The PDK used here is ASAP7 with modified .lib files: the timing, capacitance and power values were changed, while the .lef, .gds and wire RC files are unchanged. All results below are for the modified .lib, and differ from what the original PDK gives.

==> src/rtl/fetch_pc_if.sv <==
// Fetch-stage bundle: next-PC/flush controls in, fetch address and F/D pipeline register out.
// The stage side uses the master modport; the surrounding pipeline uses slave.
interface fetch_pc_if;
    logic [31:0] next_pc;
    logic        redirect;
    logic        d_is_jump;
    logic        stall;
    logic        exc_req;
    logic        eret_req;
    logic [31:0] epc;
    logic [31:0] imem_rdata;
    logic [31:0] F_pc;
    logic [31:0] D_pc;
    logic [31:0] D_instr;
    logic [4:0]  D_exc;
    logic        D_bd;

    modport master (
        input  next_pc, redirect, d_is_jump, stall, exc_req, eret_req, epc, imem_rdata,
        output F_pc, D_pc, D_instr, D_exc, D_bd
    );

    modport slave (
        output next_pc, redirect, d_is_jump, stall, exc_req, eret_req, epc, imem_rdata,
        input  F_pc, D_pc, D_instr, D_exc, D_bd
    );
endinterface

==> src/rtl/fetch_pc_stage.sv <==
// Fetch PC register and F/D pipeline register with AdEL detection and delay-slot tagging.
// Optional FETCH_PERF_CNT_EN adds fetch_cnt / stall_cnt performance counters.
module fetch_pc_stage #(
    parameter logic [31:0] RESET_PC  = 32'h0000_3000,
    parameter logic [31:0] EXC_ENTRY = 32'h0000_4180,
    parameter logic [31:0] IMEM_BASE = 32'h0000_3000,
    parameter logic [31:0] IMEM_TOP  = 32'h0000_6FFC,
    parameter logic [4:0]  EXC_ADEL  = 5'd4
) (
    input  logic        clk,
    input  logic        reset,
    fetch_pc_if.master  bus
`ifdef FETCH_PERF_CNT_EN
    ,
    output logic [31:0] fetch_cnt,
    output logic [31:0] stall_cnt
`endif
);

    logic [31:0] f_pc_q, f_pc_d;
    logic [31:0] d_pc_q, d_pc_d;
    logic [31:0] d_instr_q, d_instr_d;
    logic [4:0]  d_exc_q, d_exc_d;
    logic        d_bd_q, d_bd_d;

    logic        f_bad;
    logic [4:0]  f_exc;
    logic [31:0] f_instr;
    logic        flush;

    // A bad fetch never lets memory data into D.
    assign f_bad   = (f_pc_q[1:0] != 2'b00) || (f_pc_q < IMEM_BASE) || (f_pc_q > IMEM_TOP);
    assign f_exc   = f_bad ? EXC_ADEL : 5'd0;
    assign f_instr = f_bad ? 32'd0 : bus.imem_rdata;
    assign flush   = bus.exc_req || bus.eret_req;

    always_comb begin
        f_pc_d    = f_pc_q;
        d_pc_d    = d_pc_q;
        d_instr_d = d_instr_q;
        d_exc_d   = d_exc_q;
        d_bd_d    = d_bd_q;
        if (bus.exc_req) begin
            f_pc_d    = EXC_ENTRY;
            d_pc_d    = EXC_ENTRY;
            d_instr_d = 32'd0;
            d_exc_d   = 5'd0;
            d_bd_d    = 1'b0;
        end else if (bus.eret_req) begin
            f_pc_d    = bus.epc;
            d_pc_d    = bus.epc;
            d_instr_d = 32'd0;
            d_exc_d   = 5'd0;
            d_bd_d    = 1'b0;
        end else if (!bus.stall) begin
            // Sequential PC wraps mod 2^32; the range check catches it next cycle.
            f_pc_d    = bus.redirect ? bus.next_pc : f_pc_q + 32'd4;
            d_pc_d    = f_pc_q;
            d_instr_d = f_instr;
            d_exc_d   = f_exc;
            d_bd_d    = bus.d_is_jump;
        end
    end

    always_ff @(posedge clk or negedge reset) begin
        if (!reset) begin
            f_pc_q    <= RESET_PC;
            d_pc_q    <= RESET_PC;
            d_instr_q <= 32'd0;
            d_exc_q   <= 5'd0;
            d_bd_q    <= 1'b0;
        end else begin
            f_pc_q    <= f_pc_d;
            d_pc_q    <= d_pc_d;
            d_instr_q <= d_instr_d;
            d_exc_q   <= d_exc_d;
            d_bd_q    <= d_bd_d;
        end
    end

    assign bus.F_pc    = f_pc_q;
    assign bus.D_pc    = d_pc_q;
    assign bus.D_instr = d_instr_q;
    assign bus.D_exc   = d_exc_q;
    assign bus.D_bd    = d_bd_q;

`ifdef FETCH_PERF_CNT_EN
    logic [31:0] fetch_cnt_q, fetch_cnt_d;
    logic [31:0] stall_cnt_q, stall_cnt_d;

    always_comb begin
        fetch_cnt_d = fetch_cnt_q;
        stall_cnt_d = stall_cnt_q;
        if (!flush) begin
            if (bus.stall) stall_cnt_d = stall_cnt_q + 32'd1;
            else           fetch_cnt_d = fetch_cnt_q + 32'd1;
        end
    end

    always_ff @(posedge clk or negedge reset) begin
        if (!reset) begin
            fetch_cnt_q <= 32'd0;
            stall_cnt_q <= 32'd0;
        end else begin
            fetch_cnt_q <= fetch_cnt_d;
            stall_cnt_q <= stall_cnt_d;
        end
    end

    assign fetch_cnt = fetch_cnt_q;
    assign stall_cnt = stall_cnt_q;
`endif

endmodule

==> src/flat_wrapper.sv <==
// flat-port wrapper written by rule: the top's interface ports become plain ports
module fetch_pc_stage_flat 
#(
    parameter logic [31:0] RESET_PC  = 32'h0000_3000,
    parameter logic [31:0] EXC_ENTRY = 32'h0000_4180,
    parameter logic [31:0] IMEM_BASE = 32'h0000_3000,
    parameter logic [31:0] IMEM_TOP  = 32'h0000_6FFC,
    parameter logic [4:0]  EXC_ADEL  = 5'd4
)
  (clk, reset, bus_next_pc, bus_redirect, bus_d_is_jump, bus_stall, bus_exc_req, bus_eret_req, bus_epc, bus_imem_rdata, bus_F_pc, bus_D_pc, bus_D_instr, bus_D_exc, bus_D_bd);
  fetch_pc_if bus_i ();
  input  logic clk;
  input  logic reset;
  input wire logic [$bits(bus_i.next_pc)-1:0] bus_next_pc;
  input wire logic [$bits(bus_i.redirect)-1:0] bus_redirect;
  input wire logic [$bits(bus_i.d_is_jump)-1:0] bus_d_is_jump;
  input wire logic [$bits(bus_i.stall)-1:0] bus_stall;
  input wire logic [$bits(bus_i.exc_req)-1:0] bus_exc_req;
  input wire logic [$bits(bus_i.eret_req)-1:0] bus_eret_req;
  input wire logic [$bits(bus_i.epc)-1:0] bus_epc;
  input wire logic [$bits(bus_i.imem_rdata)-1:0] bus_imem_rdata;
  output wire logic [$bits(bus_i.F_pc)-1:0] bus_F_pc;
  output wire logic [$bits(bus_i.D_pc)-1:0] bus_D_pc;
  output wire logic [$bits(bus_i.D_instr)-1:0] bus_D_instr;
  output wire logic [$bits(bus_i.D_exc)-1:0] bus_D_exc;
  output wire logic [$bits(bus_i.D_bd)-1:0] bus_D_bd;
  assign bus_i.next_pc = bus_next_pc;
  assign bus_i.redirect = bus_redirect;
  assign bus_i.d_is_jump = bus_d_is_jump;
  assign bus_i.stall = bus_stall;
  assign bus_i.exc_req = bus_exc_req;
  assign bus_i.eret_req = bus_eret_req;
  assign bus_i.epc = bus_epc;
  assign bus_i.imem_rdata = bus_imem_rdata;
  assign bus_F_pc = bus_i.F_pc;
  assign bus_D_pc = bus_i.D_pc;
  assign bus_D_instr = bus_i.D_instr;
  assign bus_D_exc = bus_i.D_exc;
  assign bus_D_bd = bus_i.D_bd;
  fetch_pc_stage #(.RESET_PC(RESET_PC), .EXC_ENTRY(EXC_ENTRY), .IMEM_BASE(IMEM_BASE), .IMEM_TOP(IMEM_TOP), .EXC_ADEL(EXC_ADEL)) u_core (.clk(clk), .reset(reset), .bus(bus_i));
endmodule
==> config.mk <==
export PLATFORM = asap7
export DESIGN_NAME = fetch_pc_stage_flat
export DESIGN_NICKNAME = d
export VERILOG_FILES = /design/src/rtl/fetch_pc_if.sv /design/src/rtl/fetch_pc_stage.sv /design/src/flat_wrapper.sv
export SDC_FILE = /design/constraint.sdc
export NUM_CORES = 1
export LEC_CHECK = 0
export ABC_AREA = 1
export BUFFER_PORTS_ARGS = -buffer_cell BUFx2_ASAP7_75t_R
export CAP_MARGIN = 25
export CORE_UTILIZATION = 50
export CORNER = TC
export CTS_BUF_LIST = BUFx8_ASAP7_75t_R
export DETAILED_ROUTE_END_ITERATION = 16
export PLACE_DENSITY = 0.86
export SYNTH_ARGS = -nofsm -noshare
export SYNTH_HDL_FRONTEND = slang
export SYNTH_SLANG_ARGS = --single-unit
export TC_NLDM_LIB_FILES = /design/modified/asap7sc7p5t_AO_RVT_TT_nldm_211120.lib /design/modified/asap7sc7p5t_INVBUF_RVT_TT_nldm_220122.lib /design/modified/asap7sc7p5t_OA_RVT_TT_nldm_211120.lib /design/modified/asap7sc7p5t_SIMPLE_RVT_TT_nldm_211120.lib /design/modified/asap7sc7p5t_SEQ_RVT_TT_nldm_220123.lib
==> constraint.sdc <==
# times in ps, capacitances in fF
create_clock -name clk -period 340 [get_ports clk]
set_clock_uncertainty 20 [all_clocks]
set_input_delay 34 -clock clk [delete_from_list [all_inputs] [get_ports clk]]
set_output_delay 34 -clock clk [all_outputs]
set_load 2 [all_outputs]
==> asap7_excerpts/config.mk <==
# Some lines of asap7/config.mk
# A value set with ?= is a default, which the design's own settings replace.
export DONT_USE_CELLS          = *x1p*_ASAP7* *xp*_ASAP7*
export DONT_USE_CELLS          += SDF* ICG*
export IO_PLACER_H             ?= M4
export IO_PLACER_V             ?= M5
export PLACE_DENSITY ?= 0.60
export MIN_ROUTING_LAYER       ?= M2
export MIN_CLK_ROUTING_LAYER   ?= M4
export MAX_ROUTING_LAYER       ?= M7
==> asap7_excerpts/tech.lef <==
# Some lines of asap7/lef/asap7_tech_1x_201209.lef
LAYER M1
  TYPE ROUTING ;
  DIRECTION VERTICAL ;
  PITCH 0.036 ;
  WIDTH 0.018 ;
END M1
LAYER M2
  TYPE ROUTING ;
  DIRECTION HORIZONTAL ;
  WIDTH 0.018 ;
  PITCH 0.045 0.036 ;
END M2
LAYER M3
  TYPE ROUTING ;
  DIRECTION VERTICAL ;
  PITCH 0.036 ;
  WIDTH 0.018 ;
END M3
LAYER M4
  TYPE ROUTING ;
  DIRECTION HORIZONTAL ;
  PITCH 0.048 ;
  WIDTH 0.024 ;
END M4
LAYER M5
  TYPE ROUTING ;
  DIRECTION VERTICAL ;
  PITCH 0.048 ;
  WIDTH 0.024 ;
END M5
LAYER M6
  TYPE ROUTING ;
  DIRECTION HORIZONTAL ;
  PITCH 0.064 ;
  WIDTH 0.032 ;
END M6
LAYER M7
  TYPE ROUTING ;
  DIRECTION VERTICAL ;
  PITCH 0.064 ;
  WIDTH 0.032 ;
  TYPE ROUTING ;
  DIRECTION VERTICAL ;
END M7
# Some lines of asap7/lef/asap7sc7p5t_28_R_1x_220121a.lef
SITE asap7sc7p5t
  CLASS CORE ;
  SIZE 0.054 BY 0.270 ;
END asap7sc7p5t
==> asap7_excerpts/setRC.tcl <==
# Some lines of asap7/setRC.tcl
# kohm/um and fF/um, for estimates until the routed wires are extracted.
set_layer_rc -layer M2 -resistance 4.62311E-02 -capacitance 1.84542E-01
set_layer_rc -layer M3 -resistance 3.63251E-02 -capacitance 1.53955E-01
set_layer_rc -layer M4 -resistance 2.03083E-02 -capacitance 1.89434E-01
set_layer_rc -layer M5 -resistance 1.93005E-02 -capacitance 1.71593E-01
set_layer_rc -layer M6 -resistance 1.18619E-02 -capacitance 1.76146E-01
set_layer_rc -layer M7 -resistance 1.25311E-02 -capacitance 1.47030E-01
set_wire_rc -signal -resistance 3.23151E-02 -capacitance 1.73323E-01
set_wire_rc -clock -resistance 5.13971E-02 -capacitance 1.44549E-01
==> asap7_excerpts/modified/cells.lib <==
/* modified .lib: these are not the original PDK's values */
/* An excerpt, not the whole library; the values are the modified ones that the flow read. It holds,
   for a selection of cell families, the type with the most instances after synthesis of the first
   run. Some cells of the worst setup path after layout of the first run are included. Some of that
   path's arcs have their delay table, with only the index points near the path's slews and loads.
   Where several tables fit an arc's edges, the slowest sets its delay; tables that set no delay on
   this path are left out. Further tables are examples, with their first few index points only. All
   files have the units and conditions of the first. Everything else is left out. */
/* /design/modified/asap7sc7p5t_AO_RVT_TT_nldm_211120.lib (modified) */
library (asap7sc7p5t_AO_RVT_TT_nldm_211120) {
  delay_model : table_lookup;
  capacitive_load_unit (1,ff);
  leakage_power_unit : "1pW";
  time_unit : "1ps";
  voltage_unit : "1V";
  nom_voltage : 0.7;
  lu_table_template (delay_template_7x7_x1) {
    variable_1 : input_net_transition;
    variable_2 : total_output_net_capacitance;
  }
  power_lut_template (power_template_7x7_x1) {
    variable_1 : input_transition_time;
    variable_2 : total_output_net_capacitance;
  }
  cell (AO32x1_ASAP7_75t_R) {
    area : 0.11664;
    leakage_power () {
      value : 193.885;
    }
    pin (Y) {
      direction : output;
      function : "(A1 * A2 * A3) + (B1 * B2)";
      internal_power () {
        related_pin : "B2";
        when : "(!A1 * !A2 * !A3 * B1)";
        rise_power (power_template_7x7_x1) {
          index_1 ("5, 10, 20");
          index_2 ("0.72, 1.44, 2.88");
          values ( \
            "0.104788, 0.108588, 0.112504", \
            "0.102213, 0.10597, 0.109985", \
            "0.0982626, 0.101069, 0.104036" \
          );
        }
      }
    }
    pin (A1) {
      direction : input;
      capacitance : 0.502399;
    }
    pin (A2) {
      direction : input;
      capacitance : 0.416872;
    }
    pin (A3) {
      direction : input;
      capacitance : 0.465327;
    }
    pin (B1) {
      direction : input;
      capacitance : 0.443051;
    }
    pin (B2) {
      direction : input;
      capacitance : 0.401133;
    }
  }
  cell (AOI21x1_ASAP7_75t_R) {
    area : 0.11664;
    pin (Y) {
      direction : output;
      function : "(!A1 * !B) + (!A2 * !B)";
      timing () {
        related_pin : "A2";
        timing_sense : negative_unate;
        timing_type : combinational;
        cell_fall (delay_template_7x7_x1) {
          index_1 ("40, 80, 160");
          index_2 ("0.72, 1.44");
          values ( \
            "15.1301, 18.2895", \
            "19.3694, 23.5334", \
            "24.6136, 30.3054" \
          );
        }
      }
    }
    pin (A1) {
      direction : input;
      capacitance : 1.11252;
    }
    pin (A2) {
      direction : input;
      capacitance : 0.963289;
    }
    pin (B) {
      direction : input;
      capacitance : 1.13437;
    }
  }
}
/* /design/modified/asap7sc7p5t_INVBUF_RVT_TT_nldm_220122.lib (modified) */
library (asap7sc7p5t_INVBUF_RVT_TT_nldm_211120) {
  lu_table_template (delay_template_7x7_x1) {
    variable_1 : input_net_transition;
    variable_2 : total_output_net_capacitance;
  }
  cell (BUFx2_ASAP7_75t_R) {
    area : 0.0729;
    leakage_power () {
      value : 105.048;
    }
    pin (Y) {
      direction : output;
      function : "A";
      timing () {
        related_pin : "A";
        timing_sense : positive_unate;
        timing_type : combinational;
        cell_rise (delay_template_7x7_x1) {
          index_1 ("5, 10, 20");
          index_2 ("1.44, 2.88");
          values ( \
            "23.1378, 27.6678", \
            "25.5666, 30.0015", \
            "29.9804, 34.4453" \
          );
        }
      }
    }
    pin (A) {
      direction : input;
      capacitance : 0.598392;
    }
  }
  cell (INVx1_ASAP7_75t_R) {
    area : 0.04374;
    leakage_power () {
      value : 84.412;
    }
    pin (Y) {
      direction : output;
      function : "!A";
      timing () {
        related_pin : "A";
        timing_sense : negative_unate;
        timing_type : combinational;
        cell_rise (delay_template_7x7_x1) {
          index_1 ("10, 20, 40");
          index_2 ("0.72, 1.44, 2.88");
          values ( \
            "10.9612, 14.636, 21.8143", \
            "14.6074, 19.2384, 26.6674", \
            "19.7693, 26.0802, 35.5775" \
          );
        }
      }
    }
    pin (A) {
      direction : input;
      capacitance : 0.619928;
    }
  }
}
/* /design/modified/asap7sc7p5t_OA_RVT_TT_nldm_211120.lib (modified) */
library (asap7sc7p5t_OA_RVT_TT_nldm_211120) {
  lu_table_template (delay_template_7x7_x1) {
    variable_1 : input_net_transition;
    variable_2 : total_output_net_capacitance;
  }
  cell (OAI21x1_ASAP7_75t_R) {
    area : 0.11664;
    leakage_power () {
      value : 222.735;
    }
    pin (Y) {
      direction : output;
      function : "(!A1 * !A2) + (!B)";
      timing () {
        related_pin : "A1";
        timing_sense : negative_unate;
        timing_type : combinational;
        cell_rise (delay_template_7x7_x1) {
          index_1 ("5, 10, 20");
          index_2 ("0.72, 1.44");
          values ( \
            "15.9107, 20.2994", \
            "18.2468, 22.6796", \
            "23.0926, 27.7554" \
          );
        }
      }
    }
    pin (A1) {
      direction : input;
      capacitance : 1.13465;
    }
    pin (A2) {
      direction : input;
      capacitance : 0.971547;
    }
    pin (B) {
      direction : input;
      capacitance : 1.2757;
    }
  }
}
/* /design/modified/asap7sc7p5t_SIMPLE_RVT_TT_nldm_211120.lib (modified) */
library (asap7sc7p5t_SIMPLE_RVT_TT_nldm_211120) {
  lu_table_template (delay_template_7x7_x1) {
    variable_1 : input_net_transition;
    variable_2 : total_output_net_capacitance;
  }
  power_lut_template (power_template_7x7_x1) {
    variable_1 : input_transition_time;
    variable_2 : total_output_net_capacitance;
  }
  cell (AND2x2_ASAP7_75t_R) {
    area : 0.08748;
    leakage_power () {
      value : 238.16;
    }
    pin (Y) {
      direction : output;
      function : "(A * B)";
      timing () {
        related_pin : "B";
        timing_sense : positive_unate;
        timing_type : combinational;
        cell_fall (delay_template_7x7_x1) {
          index_1 ("40, 80, 160");
          index_2 ("1.44, 2.88");
          values ( \
            "33.9159, 37.4344", \
            "43.9248, 47.6732", \
            "57.9751, 62.166" \
          );
        }
      }
      internal_power () {
        related_pin : "B";
        rise_power (power_template_7x7_x1) {
          index_1 ("5, 10");
          index_2 ("1.44, 2.88");
          values ( \
            "0.281906, 0.294669", \
            "0.276461, 0.289084" \
          );
        }
      }
    }
    pin (A) {
      direction : input;
      capacitance : 0.439827;
    }
    pin (B) {
      direction : input;
      capacitance : 0.478953;
    }
  }
  cell (NAND2x1_ASAP7_75t_R) {
    area : 0.08748;
    leakage_power () {
      value : 73.9008;
    }
    pin (Y) {
      direction : output;
      function : "(!A) + (!B)";
      timing () {
        related_pin : "A";
        timing_sense : negative_unate;
        timing_type : combinational;
        cell_rise (delay_template_7x7_x1) {
          index_1 ("5, 10");
          index_2 ("0.72, 1.44, 2.88");
          values ( \
            "18.3675, 23.6141, 33.8474", \
            "21.4037, 26.8226, 37.0217" \
          );
        }
      }
    }
    pin (A) {
      direction : input;
      capacitance : 1.0991;
    }
    pin (B) {
      direction : input;
      capacitance : 1.09927;
    }
  }
  cell (NOR2x1_ASAP7_75t_R) {
    area : 0.08748;
    leakage_power () {
      value : 118.17;
    }
    pin (Y) {
      direction : output;
      function : "(!A * !B)";
      timing () {
        related_pin : "A";
        timing_sense : negative_unate;
        timing_type : combinational;
        cell_fall (delay_template_7x7_x1) {
          index_1 ("20, 40, 80, 160");
          index_2 ("0.72, 1.44, 2.88");
          values ( \
            "22.8139, 27.4328, 35.5663", \
            "30.2424, 36.7231, 46.8685", \
            "40.8923, 49.1122, 63.1233", \
            "55.269, 66.547, 85.6115" \
          );
        }
      }
    }
    pin (A) {
      direction : input;
      capacitance : 0.911238;
    }
    pin (B) {
      direction : input;
      capacitance : 0.925634;
    }
  }
  cell (OR3x1_ASAP7_75t_R) {
    area : 0.08748;
    leakage_power () {
      value : 135.338;
    }
    pin (Y) {
      direction : output;
      function : "(A) + (B) + (C)";
      timing () {
        related_pin : "A";
        timing_sense : positive_unate;
        timing_type : combinational;
        cell_rise (delay_template_7x7_x1) {
          index_1 ("5, 10, 20");
          index_2 ("0.72, 1.44, 2.88");
          values ( \
            "17.6953, 21.7654, 29.5003", \
            "19.9239, 23.9864, 31.7335", \
            "23.7477, 27.82, 35.5756" \
          );
        }
      }
    }
    pin (A) {
      direction : input;
      capacitance : 0.697981;
    }
    pin (B) {
      direction : input;
      capacitance : 0.652613;
    }
    pin (C) {
      direction : input;
      capacitance : 0.652951;
    }
  }
  cell (TIEHIx1_ASAP7_75t_R) {
    area : 0.04374;
    leakage_power () {
      value : 0.982053;
    }
    pin (H) {
      direction : output;
      function : "1";
    }
  }
  cell (XOR2x2_ASAP7_75t_R) {
    area : 0.16038;
    leakage_power () {
      value : 299.119;
    }
    pin (Y) {
      direction : output;
      function : "(A * !B) + (!A * B)";
      timing () {
        related_pin : "B";
        timing_sense : positive_unate;
        timing_type : combinational;
        when : "!A";
        cell_fall (delay_template_7x7_x1) {
          index_1 ("10, 20");
          index_2 ("1.44, 2.88");
          values ( \
            "49.4953, 55.9688", \
            "54.2384, 60.7173" \
          );
        }
      }
    }
    pin (A) {
      direction : input;
      capacitance : 1.06817;
    }
    pin (B) {
      direction : input;
      capacitance : 1.12756;
    }
  }
}
/* /design/modified/asap7sc7p5t_SEQ_RVT_TT_nldm_220123.lib (modified) */
library (asap7sc7p5t_SEQ_RVT_TT_nldm_220123) {
  lu_table_template (delay_template_7x7) {
    variable_1 : input_net_transition;
    variable_2 : total_output_net_capacitance;
  }
  power_lut_template (passive_power_template_7x1) {
    variable_1 : input_transition_time;
  }
  cell (DFFASRHQNx1_ASAP7_75t_R) {
    area : 0.37908;
    leakage_power () {
      value : 366.465;
    }
    pin (QN) {
      direction : output;
      function : "IQN";
      timing () {
        related_pin : "CLK";
        timing_sense : non_unate;
        timing_type : rising_edge;
        cell_rise (delay_template_7x7) {
          index_1 ("20, 40");
          index_2 ("2.88, 5.76");
          values ( \
            "84.8136, 101.878", \
            "91.5583, 108.628" \
          );
        }
      }
    }
    pin (CLK) {
      direction : input;
      capacitance : 0.513818;
      internal_power () {
        when : "(!D * !RESETN * !SETN * !QN)";
        rise_power (passive_power_template_7x1) {
          index_1 ("5, 10");
          values ( \
            "0.296386, 0.29316" \
          );
        }
      }
    }
    pin (D) {
      direction : input;
      capacitance : 0.623464;
    }
    pin (RESETN) {
      direction : input;
      capacitance : 0.821167;
    }
    pin (SETN) {
      direction : input;
      capacitance : 1.19819;
    }
    ff (IQN,IQNN) {
      clear : "!SETN";
      clocked_on : "CLK";
      next_state : "!D";
      preset : "!RESETN";
    }
  }
}
(results with the modified .lib)
# The excerpt's cells in the synthesized netlist of the first run
[synth_cell_usage]
columns = ["lib_cell", "n", "total_area_um2"]
rows = [
  ["INVx1", 143, 6.255],
  ["DFFASRHQNx1", 98, 37.150],
  ["AND2x2", 73, 6.386],
  ["AO32x1", 56, 6.532],
  ["AOI21x1", 45, 5.249],
  ["NOR2x1", 40, 3.499],
  ["BUFx2", 40, 2.916],
  ["OAI21x1", 13, 1.516],
  ["NAND2x1", 6, 0.525],
  ["OR3x1", 5, 0.437],
  ["XOR2x2", 1, 0.160],
  ["TIEHIx1", 1, 0.044],
  ["other types (21)", 195, 21.316],
  ["all cells", 716, 91.985],
]

# Cell delays on the worst setup path of the routed design of the first run
# Extracted parasitics: loads include the wires, and delays are computed at the effective capacitance, not at the whole load.
[layout_launch]
kind = "reg2reg"
launch_clock_arrival_ps = 81.5
[layout_arcs]
columns = ["lib_cell", "pins", "edges", "wire_delay_in_ps", "input_transition_ps", "fanout", "load_fF", "arc_delay_ps", "t_out_ps"]
rows = [
  ["DFFASRHQNx1", "CLK->QN", "rise->rise", 0.0, 28.2, 5, 5.31, 101.8, 183.2],
  ["NOR2x1", "A->Y", "rise->fall", 0.3, 74.3, 3, 2.06, 53.0, 236.5],
  ["AND2x2", "B->Y", "fall->fall", 0.2, 55.5, 1, 1.15, 37.1, 273.7],
  ["AND3x4", "B->Y", "fall->fall", 0.2, 11.5, 2, 2.98, 30.6, 304.5],
  ["XOR2x2", "B->Y", "fall->fall", 0.4, 13.5, 1, 1.20, 50.1, 354.9],
  ["OAI21x1", "A1->Y", "fall->rise", 0.1, 19.6, 1, 1.10, 25.3, 380.3],
  ["AOI21x1", "A2->Y", "rise->fall", 0.1, 44.0, 1, 0.76, 15.7, 396.1],
  ["INVx1", "A->Y", "fall->rise", 0.1, 29.9, 1, 0.70, 17.0, 413.2],
]
[layout_path_end]
t_arrival_ps = 413.2
required_ps = 383.1
setup_slack_ps = -30.1

(results with the modified .lib)
==> results of run 1 <==
## synthesized netlist by cell type (all sizes together)
| cell type | n | area share, % |
|---|---|---|
| INV | 149 | 7.2 |
| DFFASRHQN | 98 | 40 |
| AND2 | 73 | 6.9 |
| AND3 | 67 | 6.6 |
| AO32 | 56 | 7.1 |
| AO21 | 51 | 4.9 |
| BUF | 49 | 4.5 |
| AOI21 | 45 | 5.7 |
| NOR2 | 42 | 4.1 |
| AO22 | 14 | 2.0 |
| OAI21 | 13 | 1.6 |
| AO31 | 9 | 2.3 |
| AOI22 | 7 | 1.1 |
| AND4 | 6 | 0.67 |
| NAND2 | 6 | 0.57 |
| OA21 | 5 | 0.55 |
| OR3 | 5 | 0.48 |
| AND5 | 4 | 0.51 |
| AO221 | 4 | 0.63 |
| OAI22 | 4 | 0.63 |
| AOI221 | 3 | 0.67 |
| OA22 | 2 | 0.32 |
| AOI211 | 1 | 0.19 |
| TIEHI | 1 | 0.048 |
| TIELO | 1 | 0.048 |
| XOR2 | 1 | 0.17 |
## how the worst min path moves through the flow
stage                     slack (ps)                  end        from
after floorplan                  -18  u_core.bus.D_pc[12]       reset
after global placement            50   u_core.bus.D_pc[3]       reset
after detailed placement          50   u_core.bus.D_pc[3]       reset
after CTS                        0.5   u_core.bus.F_pc[6]  bus_epc[6]
after global routing             0.5   u_core.bus.F_pc[6]  bus_epc[6]
final                              3   u_core.bus.F_pc[6]  bus_epc[6]
## logic make-up after synthesis
kind of cell,after synthesis
AO/OA/AOI/OAI,214
other,2
XOR/XNOR,1
AND/OR/NAND/NOR,203
flip-flops,98
buffers and inverters,198
## metal layers
layer	GRT usage, %	part of all wire, %
M3	28.9	51
M5	3.85	4.1
M2	31.3	31
M6	0	0
M7	0	0
M4	3.75	14
## critical path, cell delays in order (launching register included)
cell	delay (ps)
DFFASRHQNx1	102
NOR2x1	53
AND2x2	37
AND3x4	31
XOR2x2	50
OAI21x1	25
AOI21x1	16
INVx1	17
## stage by stage
| stage | utilization [%] | setup TNS, ps | cells | hold slack (ps) | setup slack (ps) |
|---|---|---|---|---|---|
| after floorplan | - | -50.4 | 816 | -18.3 | -4.66 |
| after detailed placement | 64.8 | -147 | 1122 | 50.5 | -15.9 |
| after global placement | 64.8 | -56.6 | 1122 | 50.2 | -7.46 |
| final | 73.9 | -413 | 1296 | 2.85 | -30.1 |
| after global routing | 73.9 | -593 | 1296 | 0.508 | -41.1 |
| after CTS | 73.4 | -90.5 | 1291 | 0.512 | -12.4 |
## cells in the final DEF (no fill, tap or decap), types with 7 or more instances in the layout
master	count
BUFx2	348
INVx1	135
DFFASRHQNx1	98
TIEHIx1	98
AND3x1	59
AND2x2	59
AO32x1	56
BUFx3	52
AO21x1	51
AOI21x1	45
NOR2x1	36
AO22x1	14
AND2x4	14
BUFx6f	14
OAI21x1	13
INVx2	12
BUFx8	10
AO31x2	9
AOI22x1	7
## power breakdown
group,switching (mW),total (mW),internal (mW)
clock,0.149,0.271,0.122
sequential,0.0149,0.278,0.263
combinational,0.135,0.269,0.133
total,0.299,0.817,0.518
## sequential cells by signal, summed over array words and instances (netlist names)
name,flops
u_core.bus.F_pc,32
u_core.bus.D_exc,1
u_core.bus.D_bd,1
u_core.bus.D_instr,32
u_core.bus.D_pc,32
## area by class of cell
| class | count | share of cell area [%] |
|---|---|---|
| tap | 98 | 2.17 |
| inverter | 149 | 5.12 |
| timing repair buffer | 415 | 24.3 |
| clock inverter | 6 | 1.02 |
| clock buffer | 10 | 1.33 |
| sequential | 98 | 28.2 |
| tie | 102 | 3.38 |
| multi-input combinational | 418 | 34.5 |
## what timing repair did
action | in CTS | in global routing
hold endpoints to repair | 135 | 3
hold buffers | 150 | 3
pin swaps | 18 | 20
endpoints found under the setup margin | 22 | 43
cloned | 0 | 0
resized for setup | 20 | 19
setup buffers | 3 | 2
==> results.md, run 1 <==
- Die Wd: 15.6 um
- Via Count: 9063
- Setup crit end: u_core.bus.F_pc[13]
- Gate Count Post-Synth: 716
- Simple-Gate Fraction of Synth Area: 19.9%
- Hold Path Stages: 5
- Syn Area/Cell: 0.128 um2
- Register Area: 37.1 um2
- Mapped Area: 92.0 um2
- Failing checks: setup timing
- Core Rows: 49
- Worst Tran Pin Value: 231 ps
- Minimum clock period: 370 ps
- Io pins: 205
- H-tree lvl count: 3
- Final wirelength: 2820 um
- Compound-cell area share of the yosys netlist: 27.7%
- Starting Density: 51.5%
- Setup violations, final: 24
- Adder-cell share of the synthesized area: 0%
- Vias in the first global route: 8413
- Remaining Overflow, GRT: 0
- TritonCTS Sinks: 98
- Wl on M2: 881 um
- Status: complete, but fails checks
- HPWL after DPL: 1910 um
- I/O Buffers: 200
- Die Span Y: 15.6 um
- WL M4: 392 um
- Global-route wire length before repair: 4320 um
- Share of layout cells above drive strength 1: 46.2%
- Fin area: 132 um2
- All-Layer GR Usage: 13.9%
- Reg-to-reg slack, setup: -30 ps
- Max Cap Viol: 0
- Layout area overhead: 43.4%
- TritonCTS buffer count: 9
- DR WL/cell: 2.18 um
- DRC: 0
- Critical path launch point: u_core.bus.F_pc[12]
- VDD IR-drop max: 2.70 mV
- CP Capture Type: flop
- RD Place Congestion: 0.596
- Pwr Total: 817 uW
- Largest net degree at the start of global routing: 51
- Clock latency on the worst-skew pair: 82 ps
- Worst r2r path cells: 7
- # fillers: 764
- Core area: 179 um2
- DRT antenna net count: 0
- CTS tree: done
- Max Root-Sink Buffers: 2
- CP Max Fanout: 5
- Worst Path Arrival: 413 ps
- CP Class: reg -> reg
- Worst r2r src: u_core.bus.F_pc[12]
- Hold Path Class: in -> reg
- N_diodes: 0
- Critical path launch point type: flop
- Reg2reg end: u_core.bus.F_pc[13]
- Root Driver: BUFx8
- Distinct cells, synth: 33
- Largest family of logic cells by synthesized area: compound AO/OA/AOI/OAI gates
- Vias per inst: 6.99
- Power Dens Cells: 6190 nW/um2
- Routed M3 length: 1430 um
- Yosys warning count: 1
- 1st-pass router iterations: 4
- FF+latch count, synth: 98
- Final Hold Vio Count: 0
- Final Cycle Share: 109%
- Fmax: 2.70 GHz
- Clk slew on worst S/H paths: 28 ps
- Area of the multi-input gates: 45.6 um2
- DIE AREA: 242 um2
- Xor-xnor portion of the synthesized cell area: 0.174%
- Final #Nets: 1296
- Final Max Tran Viols: 0
- Static leakage: 124 nW
- Placed cell area: 116 um2
- Slew margin rel.: 27.9%
- Seq/Total Area, Yosys: 40.4%
- Setup ws final: -30.1 ps
- Worst Path Required: 383 ps
- Initial DRC Count: 269
- Unrepaired setup endpoints after global routing: true
Power figures use the tool's default switching activity.
==> run 2, diff against run 1 <==
--- a/config.mk
+++ b/config.mk
@@ -8,11 +8,11 @@
 export ABC_AREA = 1
 export BUFFER_PORTS_ARGS = -buffer_cell BUFx2_ASAP7_75t_R
 export CAP_MARGIN = 25
-export CORE_UTILIZATION = 50
+export CORE_UTILIZATION = 40
 export CORNER = TC
 export CTS_BUF_LIST = BUFx8_ASAP7_75t_R
 export DETAILED_ROUTE_END_ITERATION = 16
-export PLACE_DENSITY = 0.86
+export PLACE_DENSITY = 0.72
 export SYNTH_ARGS = -nofsm -noshare
 export SYNTH_HDL_FRONTEND = slang
 export SYNTH_SLANG_ARGS = --single-unit
(results with the modified .lib)
==> run 2 against run 1 <==
Wire length down 2.7%. Via count is 2.0% lower. Largest power group unchanged. Global-route usage shrank 2.6 points. Critical path depth grew 1. Sequential share of layout area hardly changed. Critical endpoint is now u_core.bus.F_pc[31]. Sequential cell count unchanged. Maximum frequency up 3.3%. The run still ends with setup timing unresolved. First-iteration DRC count down 19%. Highest routed layer unchanged. Clock power fell by 4%. Sequential power barely moved. Critical path type unchanged.
==> results.md, run 2 (synthesized netlist as in run 1, its figures left out) <==
- CP Capture Type: flop
- Commonest non-fill, non-tap cell in the layout: BUFx2
- Final Max Tran Viols: 0 (unchanged)
- M3 Use GR: 23.2% (-5.6 points)
- Critical path launch point type: flop
- GR Layer Usage M4: 3.19% (-0.56 points)
- Minimum clock period: 358 ps (-11.8 ps)
- Root Driver: BUFx8
- CP Max Fanout: 7 (+2)
- DRT antenna net count: 0 (unchanged)
- Vias per inst: 6.78 (-3.1%)
- Final Cycle Share: 105% (-3.5 points)
- Core area: 225 um2 (+26%)
- Clk slew on worst S/H paths: 28 ps (about the same)
- Via Count: 8880 (-2.0%)
- Critical path launch point: u_core.bus.F_pc[13]
- I/O Buffers: 200 (unchanged)
- Share of layout cells above drive strength 1: 45.7% (-0.49 points)
- Worst Tran Pin Value: 229 ps (-1.40 ps)
- Setup violations, final: 16 (-33%)
- DRC: 0 (unchanged)
- Core Rows: 55 (+12%)
- HPWL after DPL: 1990 um (+4.1%)
- Failing checks: setup timing
- Setup ws final: -18.4 ps (+11.8 ps)
- Fmax: 2.79 GHz (+3.3%)
- Power Dens Cells: 6100 nW/um2 (-1.5%)
- Dpl ws: -22.0 ps (-6.11 ps)
- TritonCTS Sinks: 98 (unchanged)
- Layout area overhead: 43.3% (about the same)
- Initial DRC Count: 217 (-19%)
- Worst r2r src: u_core.bus.F_pc[13]
- Max Root-Sink Buffers: 2 (unchanged)
- Remaining Overflow, GRT: 0 (unchanged)
- CTS tree: done
- Worst Path Arrival: 394 ps (-19 ps)
- N_diodes: 0 (unchanged)
- H-tree lvl count: 3 (unchanged)
- Max Cap Viol: 0 (unchanged)
- Die Wd: 17.2 um (+10%)
- Starting Density: 41.0% (-11 points)
- CP Class: reg -> reg
- RD Place Congestion: 0.575 (-3.5%)
- Worst Path Required: 376 ps (-7 ps)
- Final wirelength: 2740 um (-2.7%)
- Status: complete, but fails checks
- GR Util M2: 25.0% (-6.3 points)
- # fillers: 1239 (+62%)
- 1st-pass router iterations: 4 (unchanged)
- Slew margin rel.: 28.4% (+0.44 points)
- Final Hold Vio Count: 0 (unchanged)
- Static leakage: 123 nW (-0.51%)
- Pwr Total: 805 uW (-1.6%)
- VDD IR-drop max: 2.56 mV (-5.4%)
- Commonest non-fill, non-tap cells in the layout: 350 x BUFx2, 140 x INVx1, 98 x DFFASRHQNx1, 98 x TIEHIx1
- Register Area: 37.1 um2 (unchanged)
- Unrepaired setup endpoints after global routing: true
- Top Usage Layer GRT: M2
- TritonCTS buffer count: 9 (unchanged)
- Hold Path Class: in -> reg
- Io pins: 205 (unchanged)
- Largest net degree at the start of global routing: 51 (unchanged)
- Global-route wire length before repair: 4310 um (-0.35%)
- DIE AREA: 295 um2 (+22%)
- Area of the multi-input gates: 45.5 um2 (-0.26%)
- Vias in the first global route: 8348 (-0.77%)
- DR WL/cell: 2.09 um (-3.8%)
- Final #Nets: 1298 (+0.15%)
- Clock latency on the worst-skew pair: 82 ps (about the same)
- Die Span Y: 17.2 um (+10%)
- All-Layer GR Usage: 11.3% (-2.6 points)
- Hold_sp: bus_epc[14]
==> run 2: cell types whose count changed in the layout (fill, tap and decap cells not counted), sizes merged <==
cell     change
BUF          +1
INV          +2
CKINVDC      -1
==> run 2: critical path, stage by stage, from the launching register on <==
cell and delay [ps]:
DFFASRHQNx1 95, NOR2x1 49, AND2x2 39, AND2x4 22, AND2x4 27, AND3x1 22
NOR2x1 23, AOI21x1 15, OAI21x1 22
==> run 2: layout make-up <==
cell class	count	area share [%]
clock buffers	9	1.19
clock inverters	7	0.885
inverters	149	5.06
multi-input cells	418	34.5
flip-flops and latches	98	28.2
well taps	110	2.43
tie cells	102	3.38
repair buffers	417	24.4
==> run 2: repair_timing <==
| action | in CTS | in global routing |
|---|---|---|
| setup endpoints to repair | 18 | 38 |
| resized for setup | 20 | 10 |
| setup buffers | 1 | 5 |
| endpoints found under the hold margin | 135 | 0 |
| hold buffers | 153 | 0 |
| pin swaps | 23 | 23 |
==> run 2: stage by stage <==
step	area [um2]	std cells	TNS (ps)	utilization [%]	hold WS, ps
finish	132	1310	-115	58.7	3.93
global placement	116	1135	-77.6	51.7	46.2
global route	132	1310	-354	58.7	0.785
floorplan	96.8	816	-50.4	-	-18.3
detailed placement	116	1135	-136	51.7	46.0
CTS	131	1305	-82.7	58.4	2.42
==> run 2: path summary, 6_finish.rpt <==
path	cells after the start	slack, ps	endpoint
max	8	-18	u_core.bus.F_pc[31]
min	5	4	u_core.bus.F_pc[14]
max reg2reg	8	-18	u_core.bus.F_pc[31]
min reg2reg	1	51	u_core.bus.D_pc[7]
max in group asynchronous	5	148	u_core.bus.F_pc[20]
min in group asynchronous	4	12	u_core.bus.D_pc[13]
==> run 2: per-layer routing <==
layer / wire length [um] / part of all wire (%)
M2: 948 / 35
M3: 1350 / 49
M4: 317 / 12
M5: 128 / 4.7
M6: 0 / 0
M7: 0 / 0
==> run 2: report_power, final <==
group	total, mW	switching (mW)	leakage (nW)	internal, mW
registers	0.278	0.0147	19.0	0.263
clock network	0.261	0.149	3.31	0.112
logic	0.266	0.133	101	0.133
total	0.805	0.297	123	0.508
==> run 3, diff against run 2 <==
--- a/config.mk
+++ b/config.mk
@@ -12,7 +12,7 @@
 export CORNER = TC
 export CTS_BUF_LIST = BUFx8_ASAP7_75t_R
 export DETAILED_ROUTE_END_ITERATION = 16
-export PLACE_DENSITY = 0.72
+export PLACE_DENSITY = 0.7
 export SYNTH_ARGS = -nofsm -noshare
 export SYNTH_HDL_FRONTEND = slang
 export SYNTH_SLANG_ARGS = --single-unit
==> constraint.sdc (replaced) <==
# times in ps, capacitances in fF
create_clock -name clk -period 370 [get_ports clk]
set_clock_uncertainty 20 [all_clocks]
set_input_delay 37 -clock clk [delete_from_list [all_inputs] [get_ports clk]]
set_output_delay 37 -clock clk [all_outputs]
set_load 2 [all_outputs]
(results with the modified .lib)
==> run 3 against run 2 <==
The flow now finishes without violations. Sequential cell count unchanged. Maximum frequency decreased by 1.7%. Combinational power decreased by 11%.
==> results.md, run 3 (synthesized netlist as in run 1, its figures left out) <==
- Commonest non-fill, non-tap cells in the layout: 346 x BUFx2, 143 x INVx1, 98 x DFFASRHQNx1, 98 x TIEHIx1, 71 x AND2x2
- Final Cycle Share: 98.5% (-6.9 points)
- Sw frac: 37.1% (+0.23 points)
- Io pins: 205 (unchanged)
- DRT antenna net count: 0 (unchanged)
- Critical path launch point type: flop
- Pint: 460 uW (-9.4%)
- CTS tree: done
- Combinational Power Share: 32.2% (-0.9 points)
- Share of layout cells above drive strength 1: 43.4% (-2.2 points)
- Fin util: 57.0% (-1.7 points)
- HPWL after DPL: 1960 um (-1.5%)
- H-tree lvl count: 3 (unchanged)
- Remaining Overflow, GRT: 0 (unchanged)
- 1st-pass router iterations: 4 (unchanged)
- Flop pwr share: 34.8% (+0.3 points)
- Die Wd: 17.2 um (unchanged)
- Worst Path Required: 408 ps (+32 ps)
- CP Capture Type: flop
- DIE AREA: 295 um2 (unchanged)
- Power Dens Cells: 5710 nW/um2 (-6.4%)
- GR Util M2: 26.3% (+1.3 points)
- N_diodes: 0 (unchanged)
- Register Area: 37.1 um2 (unchanged)
- Cell mode on critical path: AND2x2
- Initial DRC Count: 198 (-8.8%)
- Via Count: 8831 (-0.55%)
- Starting Density: 41.0% (unchanged)
- Worst path bufs/invs: 1 (+1)
- GR Layer Usage M4: 3.32% (+0.13 points)
- Slew margin rel.: 29.8% (+1.4 points)
- Global-route wire length before repair: 4230 um (-1.7%)
- M3 Use GR: 21.9% (-1.4 points)
- DR WL/cell: 2.14 um (+2.0%)
- Layout area overhead: 39.2%
- DRC: 0 (unchanged)
- Commonest non-fill, non-tap cell in the layout: BUFx2
- Status: completed
- Core area: 225 um2 (unchanged)
- Minimum clock period: 364 ps (+6.03 ps)
- Final TNS setup: 0 ps (+115 ps)
- Max Root-Sink Buffers: 2 (unchanged)
- Clock Power Share: 32.9% (+0.5 points)
- Core Rows: 55 (unchanged)
- Static leakage: 116 nW (-6.1%)
- Final wirelength: 2740 um (unchanged)
- Worst Path Arrival: 402 ps (+8 ps)
- Vias per inst: 6.88 (+1.5%)
- Area of the multi-input gates: 44.1 um2 (-2.9%)
- Max Cap Viol: 0 (unchanged)
- Setup violations, final: 0 (-16)
- I/O Buffers: 200 (unchanged)
- Final #Nets: 1272 (-2.0%)
- Clock latency on the worst-skew pair: 82 ps (about the same)
- # fillers: 1185 (-4.4%)
- VDD IR-drop max: 2.10 mV (-18%)
- Hold Path Class: in -> reg
- TritonCTS buffer count: 9 (unchanged)
- Top Usage Layer GRT: M2
- TritonCTS Sinks: 98 (unchanged)
- Worst path top cell family by delay: simple AND/OR/NAND/NOR gates
- All-Layer GR Usage: 11.1% (-0.13 points)
- CP Class: reg -> reg
- Final Max Tran Viols: 0 (unchanged)
- Worst Tran Pin Value: 225 ps (-4.60 ps)
- Slowest cell on crit path: DFFASRHQNx1
- Fin area: 128 um2 (-2.9%)
- Crit-path cells: NOR2x1 -> AND2x2 -> AND2x2 -> AND2x2 -> NAND2x1 -> AO31x2 -> AOI21x1 -> INVx1
- Vias in the first global route: 8080 (-3.2%)
- CP Max Fanout: 5 (-2)
- Fmax: 2.74 GHz (-1.7%)
- WHS: 2.49 ps (-1.43 ps)
- RD Place Congestion: 0.590 (+2.7%)
- Largest net degree at the start of global routing: 48 (-5.9%)
- Placed cell area: 114 um2 (-2.2%)
- Slowest stage delay, CP: 96 ps (about the same)
- P_sw: 272 uW (-8.5%)
- Root Driver: BUFx8
- Die Span Y: 17.2 um (unchanged)
- Final Hold Vio Count: 0 (unchanged)
- Clk slew on worst S/H paths: 31 ps (+3 ps)
[run 3: changes by cell type in the layout (fill, tap and decap cells not counted), sizes merged]
cell / change
INV: -1
CKINVDC: +1
BUF: -26
[run 3: worst paths after layout]
path / from / to / slack (ps) / depth (start not counted)
worst min register to register: u_core.bus.D_pc[8] / u_core.bus.D_pc[8] / 52 / 1
worst max-delay path: u_core.bus.F_pc[18] / u_core.bus.F_pc[26] / 6 / 8
max in group asynchronous: reset / u_core.bus.F_pc[2] / 179 / 5
worst max register to register: u_core.bus.F_pc[18] / u_core.bus.F_pc[26] / 6 / 8
worst min-delay path: bus_imem_rdata[22] / u_core.bus.D_instr[22] / 2 / 4
min in group asynchronous: reset / u_core.bus.F_pc[13] / 12 / 4
[run 3: per-stage QoR]
stage,setup slack (ps),power [mW],cells
after floorplan,16.5,0.396,816
after global placement,14.7,0.463,1114
after detailed placement,9.23,0.464,1114
after CTS,3.49,0.728,1273
after global routing,-1.68,0.753,1284
final,5.61,0.731,1284
[run 3: routing by layer]
| metal | wire (um) | share of wire [%] | up-vias |
|---|---|---|---|
| M7 | 0 | 0 | - |
| M6 | 0 | 0 | 0 |
| M5 | 107 | 3.9 | 0 |
| M4 | 382 | 14 | 117 |
| M3 | 1310 | 48 | 778 |
| M2 | 943 | 34 | 4708 |
| M1 | - | - | 3228 |
[run 3: cell type report]
class	instances	area share, %
Clock buffer	9	1.23
Inverter	149	5.18
Clock inverter	7	1.08
Multi-Input combinational cell	418	34.5
Tap cell	110	2.50
Sequential cell	98	29.0
Timing Repair Buffer	391	23.1
Tie cell	102	3.48
[run 3: repair_timing]
action	CTS	global route
resized for setup	0	5
hold endpoints to repair	134	4
endpoints found under the setup margin	0	15
hold buffers	143	4
setup buffers	0	7
[run 3: worst reg2reg max path: stages (launching register included)]
cell and delay, ps:
DFFASRHQNx1 96, NOR2x1 47, AND2x2 37, AND2x2 29, AND2x2 30, NAND2x1 26
AO31x2 31, AOI21x1 11, INVx1 16
[run 3: power groups by stage]
stage / Combinational, mW / Sequential [mW] / Clock [mW]
6_report: 0.236 / 0.255 / 0.241
5_1_grt: 0.247 / 0.256 / 0.251
4_1_cts: 0.231 / 0.255 / 0.242
3_5_place_dp: 0.201 / 0.262 / 0
3_3_place_gp: 0.201 / 0.262 / 0
2_1_floorplan: 0.135 / 0.261 / 0
